`src/rtl/key_pulse_gen_if.sv`:
```
// Key-panel bundle: raw active-low buttons and enable in, debounced levels and press strobes out.
interface key_pulse_gen_if #(
    parameter int N_KEYS = 6
);
    logic [N_KEYS-1:0] key_n;
    logic              enable;
    logic [N_KEYS-1:0] key_level;
    logic [N_KEYS-1:0] key_pulse;
    logic              any_pulse;

    modport master (
        output key_n,
        output enable,
        input  key_level,
        input  key_pulse,
        input  any_pulse
    );

    modport slave (
        input  key_n,
        input  enable,
        output key_level,
        output key_pulse,
        output any_pulse
    );
endinterface

```
`src/rtl/key_pulse_gen.sv`:
```
// Debounced push-button press strobes, optional hold-to-repeat when KEY_AUTO_REPEAT_EN is defined.
// Latency: key_level/key_pulse rise 2+DEBOUNCE_CYC clocks after a stable press.
// Backpressure: none; strobes are single-cycle and fire-and-forget.
module key_pulse_gen #(
    parameter int N_KEYS            = 6,
    parameter int DEBOUNCE_CYC      = 2_000_000,
    parameter int REPEAT_DELAY_CYC  = 50_000_000,
    parameter int REPEAT_PERIOD_CYC = 10_000_000
) (
    input  logic            clk,
    input  logic            rst_n,
    key_pulse_gen_if.slave  bus
);
    localparam int CW = 26;
    localparam logic [CW-1:0] DEB_MAX = CW'(DEBOUNCE_CYC);

`ifdef KEY_AUTO_REPEAT_EN
    localparam logic [CW-1:0] DELAY_LAST  = CW'(REPEAT_DELAY_CYC - 1);
    localparam logic [CW-1:0] PERIOD_LAST = CW'(REPEAT_PERIOD_CYC - 1);
    typedef enum logic [1:0] {ST_IDLE, ST_HELD, ST_REPEAT} state_t;
    logic [CW-1:0] hold_cnt [N_KEYS];
`else
    typedef enum logic {ST_IDLE, ST_HELD} state_t;
    // Repeat timing has no meaning when auto-repeat is compiled out.
    wire unused_repeat_cfg = ^{REPEAT_DELAY_CYC, REPEAT_PERIOD_CYC};
`endif

    logic [N_KEYS-1:0] sync1, sync2, pressed;
    logic [N_KEYS-1:0] key_level, key_pulse, rise, fall, pulse_nxt;
    logic              any_pulse;
    logic [CW-1:0]     deb_cnt [N_KEYS];
    state_t            state   [N_KEYS];

    always_ff @(posedge clk or negedge rst_n) begin
        if (!rst_n) begin
            sync1 <= '1;
            sync2 <= '1;
        end else begin
            sync1 <= bus.key_n;
            sync2 <= sync1;
        end
    end

    assign pressed = ~sync2;

    always_ff @(posedge clk or negedge rst_n) begin
        if (!rst_n) begin
            key_level <= '0;
            for (int i = 0; i < N_KEYS; i++) deb_cnt[i] <= '0;
        end else begin
            for (int i = 0; i < N_KEYS; i++) begin
                if (pressed[i] == key_level[i]) begin
                    deb_cnt[i] <= '0;
                end else if (deb_cnt[i] == DEB_MAX) begin
                    deb_cnt[i]   <= '0;
                    key_level[i] <= ~key_level[i];
                end else begin
                    deb_cnt[i] <= deb_cnt[i] + 1'b1;
                end
            end
        end
    end

    // Level-change events, visible in the same cycle the debouncer commits them.
    always_comb begin
        rise = '0;
        fall = '0;
        for (int i = 0; i < N_KEYS; i++) begin
            rise[i] =  pressed[i] & ~key_level[i] & (deb_cnt[i] == DEB_MAX);
            fall[i] = ~pressed[i] &  key_level[i] & (deb_cnt[i] == DEB_MAX);
        end
    end

    always_comb begin
        pulse_nxt = '0;
        for (int i = 0; i < N_KEYS; i++) begin
            if (bus.enable && !fall[i]) begin
                case (state[i])
                    ST_IDLE:   pulse_nxt[i] = rise[i];
`ifdef KEY_AUTO_REPEAT_EN
                    ST_HELD:   pulse_nxt[i] = (hold_cnt[i] == DELAY_LAST);
                    ST_REPEAT: pulse_nxt[i] = (hold_cnt[i] == PERIOD_LAST);
`endif
                    default:   pulse_nxt[i] = 1'b0;
                endcase
            end
        end
    end

    always_ff @(posedge clk or negedge rst_n) begin
        if (!rst_n) begin
            key_pulse <= '0;
            any_pulse <= 1'b0;
            for (int i = 0; i < N_KEYS; i++) begin
                state[i] <= ST_IDLE;
`ifdef KEY_AUTO_REPEAT_EN
                hold_cnt[i] <= '0;
`endif
            end
        end else begin
            key_pulse <= pulse_nxt;
            any_pulse <= |pulse_nxt;
            for (int i = 0; i < N_KEYS; i++) begin
                // A key already down when enable rises stays IDLE until re-pressed.
                if (!bus.enable || fall[i]) begin
                    state[i] <= ST_IDLE;
`ifdef KEY_AUTO_REPEAT_EN
                    hold_cnt[i] <= '0;
`endif
                end else begin
                    case (state[i])
                        ST_IDLE: begin
                            if (rise[i]) begin
                                state[i] <= ST_HELD;
`ifdef KEY_AUTO_REPEAT_EN
                                hold_cnt[i] <= '0;
`endif
                            end
                        end
`ifdef KEY_AUTO_REPEAT_EN
                        ST_HELD, ST_REPEAT: begin
                            if (pulse_nxt[i]) begin
                                state[i]    <= ST_REPEAT;
                                hold_cnt[i] <= '0;
                            end else if (hold_cnt[i] != '1) begin
                                hold_cnt[i] <= hold_cnt[i] + 1'b1;
                            end
                        end
`endif
                        default: ;
                    endcase
                end
            end
        end
    end

    assign bus.key_level = key_level;
    assign bus.key_pulse = key_pulse;
    assign bus.any_pulse = any_pulse;
endmodule

```
`src/flat_wrapper.sv`:
```
// flat-port wrapper written by rule: the top's interface ports become plain ports
module key_pulse_gen_flat 
#(
    parameter int N_KEYS            = 6,
    parameter int DEBOUNCE_CYC      = 2_000_000,
    parameter int REPEAT_DELAY_CYC  = 50_000_000,
    parameter int REPEAT_PERIOD_CYC = 10_000_000
)
  (clk, rst_n, bus_key_n, bus_enable, bus_key_level, bus_key_pulse, bus_any_pulse);
  key_pulse_gen_if #(.N_KEYS(N_KEYS)) bus_i ();
  input  logic clk;
  input  logic rst_n;
  input wire logic [$bits(bus_i.key_n)-1:0] bus_key_n;
  input wire logic [$bits(bus_i.enable)-1:0] bus_enable;
  output wire logic [$bits(bus_i.key_level)-1:0] bus_key_level;
  output wire logic [$bits(bus_i.key_pulse)-1:0] bus_key_pulse;
  output wire logic [$bits(bus_i.any_pulse)-1:0] bus_any_pulse;
  assign bus_i.key_n = bus_key_n;
  assign bus_i.enable = bus_enable;
  assign bus_key_level = bus_i.key_level;
  assign bus_key_pulse = bus_i.key_pulse;
  assign bus_any_pulse = bus_i.any_pulse;
  key_pulse_gen #(.N_KEYS(N_KEYS), .DEBOUNCE_CYC(DEBOUNCE_CYC), .REPEAT_DELAY_CYC(REPEAT_DELAY_CYC), .REPEAT_PERIOD_CYC(REPEAT_PERIOD_CYC)) u_core (.clk(clk), .rst_n(rst_n), .bus(bus_i));
endmodule
```
`config.mk`:
```
export PLATFORM = asap7
export DESIGN_NAME = key_pulse_gen_flat
export DESIGN_NICKNAME = d
export VERILOG_FILES = /design/src/rtl/key_pulse_gen_if.sv /design/src/rtl/key_pulse_gen.sv /design/src/flat_wrapper.sv
export SDC_FILE = /design/constraint.sdc
export NUM_CORES = 1
export LEC_CHECK = 0
export BUFFER_PORTS_ARGS = -buffer_cell BUFx2_ASAP7_75t_R
export CORE_MARGIN = 0.5
export CORE_UTILIZATION = 59
export CORNER = BC
export CTS_CLUSTER_DIAMETER = 50
export DETAILED_ROUTE_END_ITERATION = 16
export GPL_TIMING_DRIVEN = 0
export PLACE_DENSITY = 0.87
export SETUP_SLACK_MARGIN = 10.0
export SLEW_MARGIN = 20
export SYNTH_ARGS = -nofsm -noshare
export SYNTH_HDL_FRONTEND = slang
export SYNTH_SLANG_ARGS = --single-unit
```
`constraint.sdc`:
```
# times in ps, capacitances in fF
create_clock -name clk -period 375 [get_ports clk]
set_input_delay 37.5 -clock clk [delete_from_list [all_inputs] [get_ports clk]]
set_output_delay 37.5 -clock clk [all_outputs]
set_load 1 [all_outputs]
```
Word level (Yosys, flattened, before mapping):

Cells that the tools add are included.

* register bits: 187
* bits of input ports: 9

* add/sub/neg operators: 6
* equality and inequality tests: 12
* muxes and demuxes: 42
* bitwise operators: 43
* reduce and logical (&&, ||, !) cells: 26

Operator list (count)
* 2-to-1 mux 26 bit: 12
* adder 26 x 1 -> 26 bit, second input constant: 6
* == test 26 x 21 -> 1 bit, second input constant: 6
* 2-to-1 mux 1 bit: 30
* AND 1 bit: 24
* NOT 1 bit: 18
* AND reduction 2 bit: 6
* logical NOT 1 bit: 7
* == test 1 bit: 6
* logical AND 1 bit: 6
* logical OR 1 bit: 6
* NOT 6 bit: 1
* OR reduction 6 bit: 1

Logic depth before layout (Yosys ltp):

Gate-level depths: netlist of run 1.

* depth after elaboration: 8
* gate-level depth with buffers: 8

Least setup slack after synthesis of run 1:

Ideal clock, no wire load.

* kind: reg2reg
* start point: reg u_core.deb_cnt[104] (netlist bit)
* end point: reg u_core.deb_cnt[126] (netlist bit)
* setup time: 14.6 ps
* arrival time: 224.2 ps
* data required time: 360.4 ps
* setup slack: 136.2 ps
* cell stages (with the launch flop): 7
* cell sequence: DFFASRHQNx1 > OR5x2 > OR4x1 > BUFx6f > OR4x1 > XOR2x2 > AND2x4

* cells in the longest elaborated chain, start to end: 3

Ends and longest elaborated chain
* start: declaration: RTL line key_pulse_gen.sv:31 `logic [CW-1:0] deb_cnt [N_KEYS];`
* start signal: indexed assignment: RTL line key_pulse_gen.sv:58 `deb_cnt[i] <= deb_cnt[i] + 1'b1;`
* adder 26 x 1 -> 26 bit or == test 26 x 21 -> 1 bit (tied branches): RTL line key_pulse_gen.sv:58, key_pulse_gen.sv:54
* 2-to-1 mux 26 bit *: RTL line key_pulse_gen.sv:54 `end else if (deb_cnt[i] == DEB_MAX) begin`
* 2-to-1 mux 26 bit *: RTL line key_pulse_gen.sv:52 `if (pressed[i] == key_level[i]) begin`

Every way passes the cells marked *; elsewhere a longest branch is shown, timed or not.
A chain may end at the register's enable or synchronous reset.

Final worst setup path of run 1:

Same ends and word-level chain as after synthesis.

==> results of run 1 <==
per-stage QoR:
step	instances	hold slack, ps	area (sq um)
after floorplan	1021	11.7	142
after global placement	1152	30.9	146
after detailed placement	1155	31.3	147
after CTS	1209	2.34	154
after global routing	1209	3.09	154
final	1209	3.56	154
critical path, cell delays in order, from the launching register on:
cell and delay [ps]:
DFFASRHQNx1 56, OR5x2 51, OR4x1 34, BUFx6f 19, OR4x1 34, XOR2x2 29, AND2x4 14
report_power, final:
group / internal, W / leakage (nW) / switching [W]
clock network: 0.000372 / 5.06 / 0.000275
logic: 0.0000297 / 46.3 / 0.0000545
registers: 0.000436 / 18.9 / 0.0000122
total: 0.000838 / 70.3 / 0.000342
flip-flops by register name (all words and copies together), names as in the netlist:
name                  flops
u_core.state              6
u_core.bus.any_pulse      1
u_core.bus.key_pulse      6
u_core.deb_cnt          156
u_core.sync2              6
u_core.bus.key_level      6
u_core.sync1              6
cells in the mapped netlist (2+ instances only):
cell / n
XNOR2x2: 18
AND3x2: 2
BUFx6f: 2
AND3x1: 97
OA21x2: 6
AO21x1: 7
OR4x1: 43
OR2x2: 29
OA31x2: 3
XOR2x2: 24
BUFx3: 6
OA211x2: 15
BUFx2: 21
AOI21x1: 5
AND4x1: 43
NAND2x1: 63
AND5x1: 14
OR5x1: 12
OR3x1: 64
INVx1: 56
OAI21x1: 52
AND2x4: 2
NOR2x1: 18
DFFASRHQNx1: 187
AO211x2: 2
AND2x2: 35
worst min path at each step:
stage | start | end | cells past startpoint | slack (ps)
after floorplan | rst_n | u_core.sync1[0] | 0 | 12
after global placement | u_core.sync1[4] | u_core.sync2[4] | 1 | 31
after detailed placement | u_core.sync1[4] | u_core.sync2[4] | 1 | 31
after CTS | bus_enable | u_core.bus.key_pulse[3] | 2 | 2
after global routing | bus_enable | u_core.bus.key_pulse[3] | 2 | 3
final | bus_enable | u_core.bus.key_pulse[3] | 2 | 4
logic make-up after synthesis:
family,synth area share [%]
buffers and inverters,3.59
AND/OR/NAND/NOR,29.8
XOR/XNOR,5.18
other,0.0328
flip-flops,53.1
AO/OA/AOI/OAI,8.27
layer usage:
metal	share of wire (%)	GRT usage [%]
M7	0	0
M6	0	0
M5	1.2	2.23
M2	35	25.3
M4	9.7	2.18
M3	54	22.2
layout make-up:
type / count / area, sq um / area share [%]
buffer: 29 / 2.35 / 1.52
clock buffer: 26 / 4.96 / 3.21
clock inverter: 6 / 0.569 / 0.368
inverter: 56 / 2.45 / 1.59
multi-input combinational: 562 / 57.7 / 37.4
sequential: 187 / 70.9 / 45.9
tap: 110 / 3.21 / 2.08
tie: 187 / 8.18 / 5.29
timing repair buffer: 46 / 4.14 / 2.68
what timing repair did:
action,4_1_cts,5_1_grt
endpoints found under the setup margin,0,0
hold buffers,22,0
endpoints found under the hold margin,50,0
==> results.rst, run 1 <==
.. list-table::
   :header-rows: 1

   * - Metric
     - Value
   * - DR vias
     - 8812
   * - Total power consumption of the routed design
     - 0.00118 W
   * - Worst setup skew after layout
     - 4.14 ps
   * - Endpoint arrival time on the critical path
     - 301 ps
   * - Main synth FF type
     - DFFASRHQNx1
   * - Wire length the detailed router placed on M2
     - 766 microns
   * - Final-report hold violation count
     - 0
   * - Summed negative setup slack over all endpoints
     - 0 ps
   * - Highest-count cells in the layout ignoring fill and taps
     - DFFASRHQNx1, TIEHIx1, AND3x1, OR3x1, BUFx2
   * - Crit path setup slack, layout
     - ~120 ps
   * - H-tree levels
     - 4
   * - Max-slew headroom at the worst pin
     - 67.5%
   * - Total clock sinks
     - 187
   * - CTS tree
     - done
   * - DR WL/cell
     - roughly 1.8 microns
   * - Area contributors post-synth
     - DFFASRHQNx1, AND3x1, OAI21x1
   * - Number of max-slew violations in the final report
     - 0
   * - Mean area per synthesized cell
     - 0.160 sq um
   * - Standard cell core area
     - 222 sq um
   * - Final layout net count
     - 1095
   * - Count of input and output buffers
     - 21
   * - Crit share post-route
     - 67.4%
   * - Max capacitance violation total
     - 0
   * - Number of storage elements in the synthesis netlist
     - about 190
   * - P&R area growth vs syn
     - 15.7%
   * - Proportion of netlist area held by the largest area contributor
     - 53.1%
   * - Clock insertion delay at the later pin of the skew report
     - ~63 ps
   * - Horiz. Die Dim
     - 16.0 microns
   * - Maximum fanout along the worst path
     - 10
   * - Residual DRC
     - 0
   * - Fraction of final layout cells sized beyond drive strength 1
     - 22.4%
   * - Synth area leader
     - DFFASRHQNx1
   * - Reg-to-Reg End
     - u_core.deb_cnt[126]
   * - Floorplan die area
     - 257 sq um
   * - CP startpoint
     - u_core.deb_cnt[104]
   * - Final critical path time including I/O delays and setup
     - 253 ps
   * - Count of instances resized after the clock tree is built
     - 0
   * - Fill cell total of the finished layout
     - 1047
   * - Antenna-violating nets left
     - 0
   * - Number of setup violations in the final report
     - 0
   * - Worst-margin pin slew
     - 104 ps
   * - Starting utilization of the core area
     - approximately 60%
   * - Maximum clock frequency
     - 3960 MHz
   * - Worst vdd rail ir drop
     - 3.60 mV
   * - HPWL reported at the end of detailed placement
     - 1520 microns
   * - Outcome
     - completed
   * - Required time of the critical path
     - 423 ps
   * - Post-CTS Setup Inserts
     - 0
   * - Endpoint kind of the worst setup timing path
     - register
   * - First-pass GRT wire length
     - 3670 microns
   * - Worst setup slack before clock tree synthesis
     - 126 ps
   * - Overall routing resource usage
     - 10.6%
   * - Row count
     - 55
   * - Remaining Overflow, GRT
     - 0
   * - Fraction of registers with async set/reset
     - 100%
   * - Share of synthesized area occupied by flip-flops and latches
     - 53.1%
   * - Hold/Removal Path Class
     - in2reg
   * - Total M3 wirelength after detailed routing
     - 1170 microns
   * - Total of warnings raised by yosys
     - 1
   * - Kind of launch point of the worst setup path
     - register
   * - Detail-routed via count per cell
     - 7.29
   * - Pwr per Cell Area
     - ~7600 nW/um^2
   * - Type of the worst setup path
     - reg2reg
   * - Slack of the worst reg-to-reg path
     - 122 ps
   * - RD Place Congestion
     - 0.547
   * - M4 routed WL
     - between 200 and 250 microns
   * - Crit path to
     - u_core.deb_cnt[126]
   * - Unrepaired setup endpoints after global routing
     - no
   * - IO Count
     - 22
   * - Distinct cell type count after synthesis
     - 35
   * - Clk Tree Root Cell
     - BUFx4
   * - Leakage dissipation
     - ~70 nW
   * - Finished Core Util
     - between 60% and 70%
   * - Number of global-route vias before repair
     - 8037
   * - Reg2reg start
     - u_core.deb_cnt[104]
   * - WL final
     - 2170 microns
   * - Height of the chip
     - 16.0 microns
   * - Clock transition at the register clock pins on the worst setup and hold paths after CTS
     - between 10 and 15 ps
   * - Drt pass-1 iters
     - 4
   * - Mapped Cells
     - 835
   * - Initial drt markers
     - 276
   * - Antenna diode count
     - 0
   * - Worst R2R Path Depth
     - 6
   * - Maximum number of pins on one net before global-route repair
     - 54
   * - Mapped Area
     - 133 sq um
   * - Longest Clk Path Bufs
     - 2
   * - Number of buffers inserted during clock tree synthesis
     - 17
Note: power is estimated with default switching activity, not from simulation.
==> run 2: changes to the inputs <==
- CORE_UTILIZATION: 59 -> 56
- clock period: 375 -> 230 ps (I/O delays scaled with it)
==> run 2 against run 1 <==
First-iteration DRC count is 8.0% higher. Critical path depth unchanged. Setup slack got worse by 120 ps. Global-route usage grew 0.37 points. Worst hold slack lost 0.89 ps. Maximum frequency up 13%. Clock power is 56% higher. Clock skew up 2.0 ps. Sequential share of layout area decreased by 2.2 points. Cell count increased by 7.0%. Routed wire length is 10% higher.
==> results.rst, run 2 (synthesis gave the netlist of run 1 again) <==
.. list-table::
   :header-rows: 1

   * - Metric
     - Value
   * - Longest Clk Path Bufs
     - 2
   * - CTS tree
     - done
   * - Antenna diode count
     - 0
   * - Kind of launch point of the worst setup path
     - register
   * - Endpoint arrival time on the critical path
     - between 200 and 300 ps
   * - Starting utilization of the core area
     - 56.3%
   * - RD Place Congestion
     - about 0.55
   * - Number of global-route vias before repair
     - 8329
   * - Register with the most flip-flops
     - u_core.deb_cnt
   * - Worst setup slack before clock tree synthesis
     - -16.1 ps
   * - Crit path setup slack, layout
     - 6.57 ps
   * - Type of the worst setup path
     - reg2reg
   * - Clock transition at the register clock pins on the worst setup and hold paths after CTS
     - 14 ps
   * - Number of max-slew violations in the final report
     - 0
   * - Final layout net count
     - 1176
   * - H-tree levels
     - 4
   * - Final critical path time including I/O delays and setup
     - 223 ps
   * - CP startpoint
     - u_core.deb_cnt[107]
   * - Clock insertion delay at the later pin of the skew report
     - 66 ps
   * - Final-layout worst hold slack
     - between 2 and 3 ps
   * - Initial drt markers
     - 298
   * - Detail-routed via count per cell
     - 7.22
   * - Min-delay src
     - bus_enable
   * - Pwr per Cell Area
     - 11700 nW/um^2
   * - Maximum fanout along the worst path
     - 8
   * - Crit share post-route
     - a little over nine tenths
   * - Maximum number of pins on one net before global-route repair
     - 70
   * - DR WL/cell
     - around 1.9 microns
   * - Cell area after placement
     - 147 sq um
   * - Antenna-violating nets left
     - 0
   * - Total power consumption of the routed design
     - roughly 0.0019 W
   * - Worst-margin pin slew
     - 162 ps
   * - Outcome
     - completed
   * - Hold/Removal Path Class
     - in2reg
   * - Residual DRC
     - 0
   * - Number of setup violations in the final report
     - 0
   * - Worst vdd rail ir drop
     - 7.22 mV
   * - Max-slew headroom at the worst pin
     - 49.4%
   * - Drt pass-1 iters
     - 4
   * - IO Count
     - 22
   * - Count of input and output buffers
     - 21
   * - Horiz. Die Dim
     - ~16 microns
   * - Max capacitance violation total
     - 0
   * - Leakage dissipation
     - 81.1 nW
   * - Endpoint kind of the worst setup timing path
     - register
   * - Highest-count cells in the layout ignoring fill and taps
     - DFFASRHQNx1, TIEHIx1, AND3x1, BUFx3, BUFx2
   * - Height of the chip
     - around 16 microns
   * - Worst setup skew after layout
     - 6.11 ps
   * - Number of flip-flops in the largest register
     - 156
   * - Finished Core Util
     - between 60% and 70%
   * - Row count
     - 57
   * - Unrepaired setup endpoints after global routing
     - yes
   * - WL final
     - 2400 microns
   * - Number of buffers inserted during clock tree synthesis
     - 17
   * - Reg2reg start
     - u_core.deb_cnt[107]
   * - Remaining Overflow, GRT
     - 0
   * - DR vias
     - between 9k and 10k
   * - Clk Tree Root Cell
     - BUFx4
   * - Final-report hold violation count
     - 0
   * - HPWL reported at the end of detailed placement
     - 1510 microns
   * - Floorplan die area
     - 270 sq um
   * - Overall routing resource usage
     - 10.9%
   * - Fraction of final layout cells sized beyond drive strength 1
     - 28.5%
   * - P&R area growth vs syn
     - 21.6%
   * - Post-route cell area
     - 162 sq um
   * - Total clock sinks
     - 187
   * - Required time of the critical path
     - about 280 ps
   * - Standard cell core area
     - between 200 and 250 sq um
   * - Maximum clock frequency
     - 4480 MHz
   * - First-pass GRT wire length
     - 3880 microns
==> run 2: cell count changes in the layout (fill, tap and decap cells not counted), moves of 4 or more <==
cell | before | now
BUFx2 | 64 | 68
BUFx3 | 6 | 80
BUFx8 | 6 | 0
INVx5 | 3 | 7
==> run 2: report_power, final <==
group,switching [W],leakage [nW],internal (W),total (W)
Sequential,0.00000994,18.9,0.000710,0.000720
Combinational,0.000106,57.5,0.0000655,0.000171
Clock,0.000523,4.66,0.000491,0.00101
==> run 2: final cells by class <==
class | count | area (sq um)
Buffer | 29 | 2.58
Clock buffer | 18 | 3.60
Clock inverter | 14 | 2.51
Fill cell | 1035 | 74.5
Inverter | 56 | 2.45
Multi-Input combinational cell | 562 | 58.0
Sequential cell | 187 | 70.9
Tap cell | 114 | 3.32
Tie cell | 187 | 8.18
Timing Repair Buffer | 127 | 10.9
==> run 2: layer usage <==
layer,wire length (microns),GRT usage [%],vias to the layer above
M1,-,-,3440
M2,829,26.2,5314
M3,1310,23.5,553
M4,227,2.05,39
M5,25,1.87,2
M6,1,0,0
M7,0,0,-
==> run 2: worst max-delay path, cell delays in order (launching register included) <==
cell and delay [ps]:
DFFASRHQNx1 44, OR5x2 42, OR4x1 31, BUFx6f 18, OR4x1 31, XOR2x2 28, AND2x4 13
==> run 2: final timing paths <==
| kind | endpoint | slack [ps] | depth (start not counted) |
|---|---|---|---|
| min in group asynchronous | u_core.deb_cnt[69] | 7 | 5 |
| max in group asynchronous | u_core.sync2[4] | 119 | 5 |
| worst min register to register | u_core.sync2[5] | 31 | 1 |
| worst min-delay path | u_core.bus.key_pulse[3] | 3 | 3 |
| worst max register to register | u_core.deb_cnt[126] | 7 | 6 |
| worst max-delay path | u_core.deb_cnt[126] | 7 | 6 |
==> run 2: metrics by stage <==
step           instances  TNS (ps)
2_1_floorplan       1021     -5.42
5_1_grt             1294         0
6_report            1294         0
3_5_place_dp        1158      -146
3_3_place_gp        1156     -5395
4_1_cts             1268         0
==> run 2: repair_timing <==
item                                   4_1_cts  5_1_grt
hold buffers                                29        0
setup endpoints to repair                   68       30
resized for setup                            9        5
pin swaps                                   14       16
endpoints found under the hold margin       60        0
gates cloned                                 0        0
setup buffers                               49       26
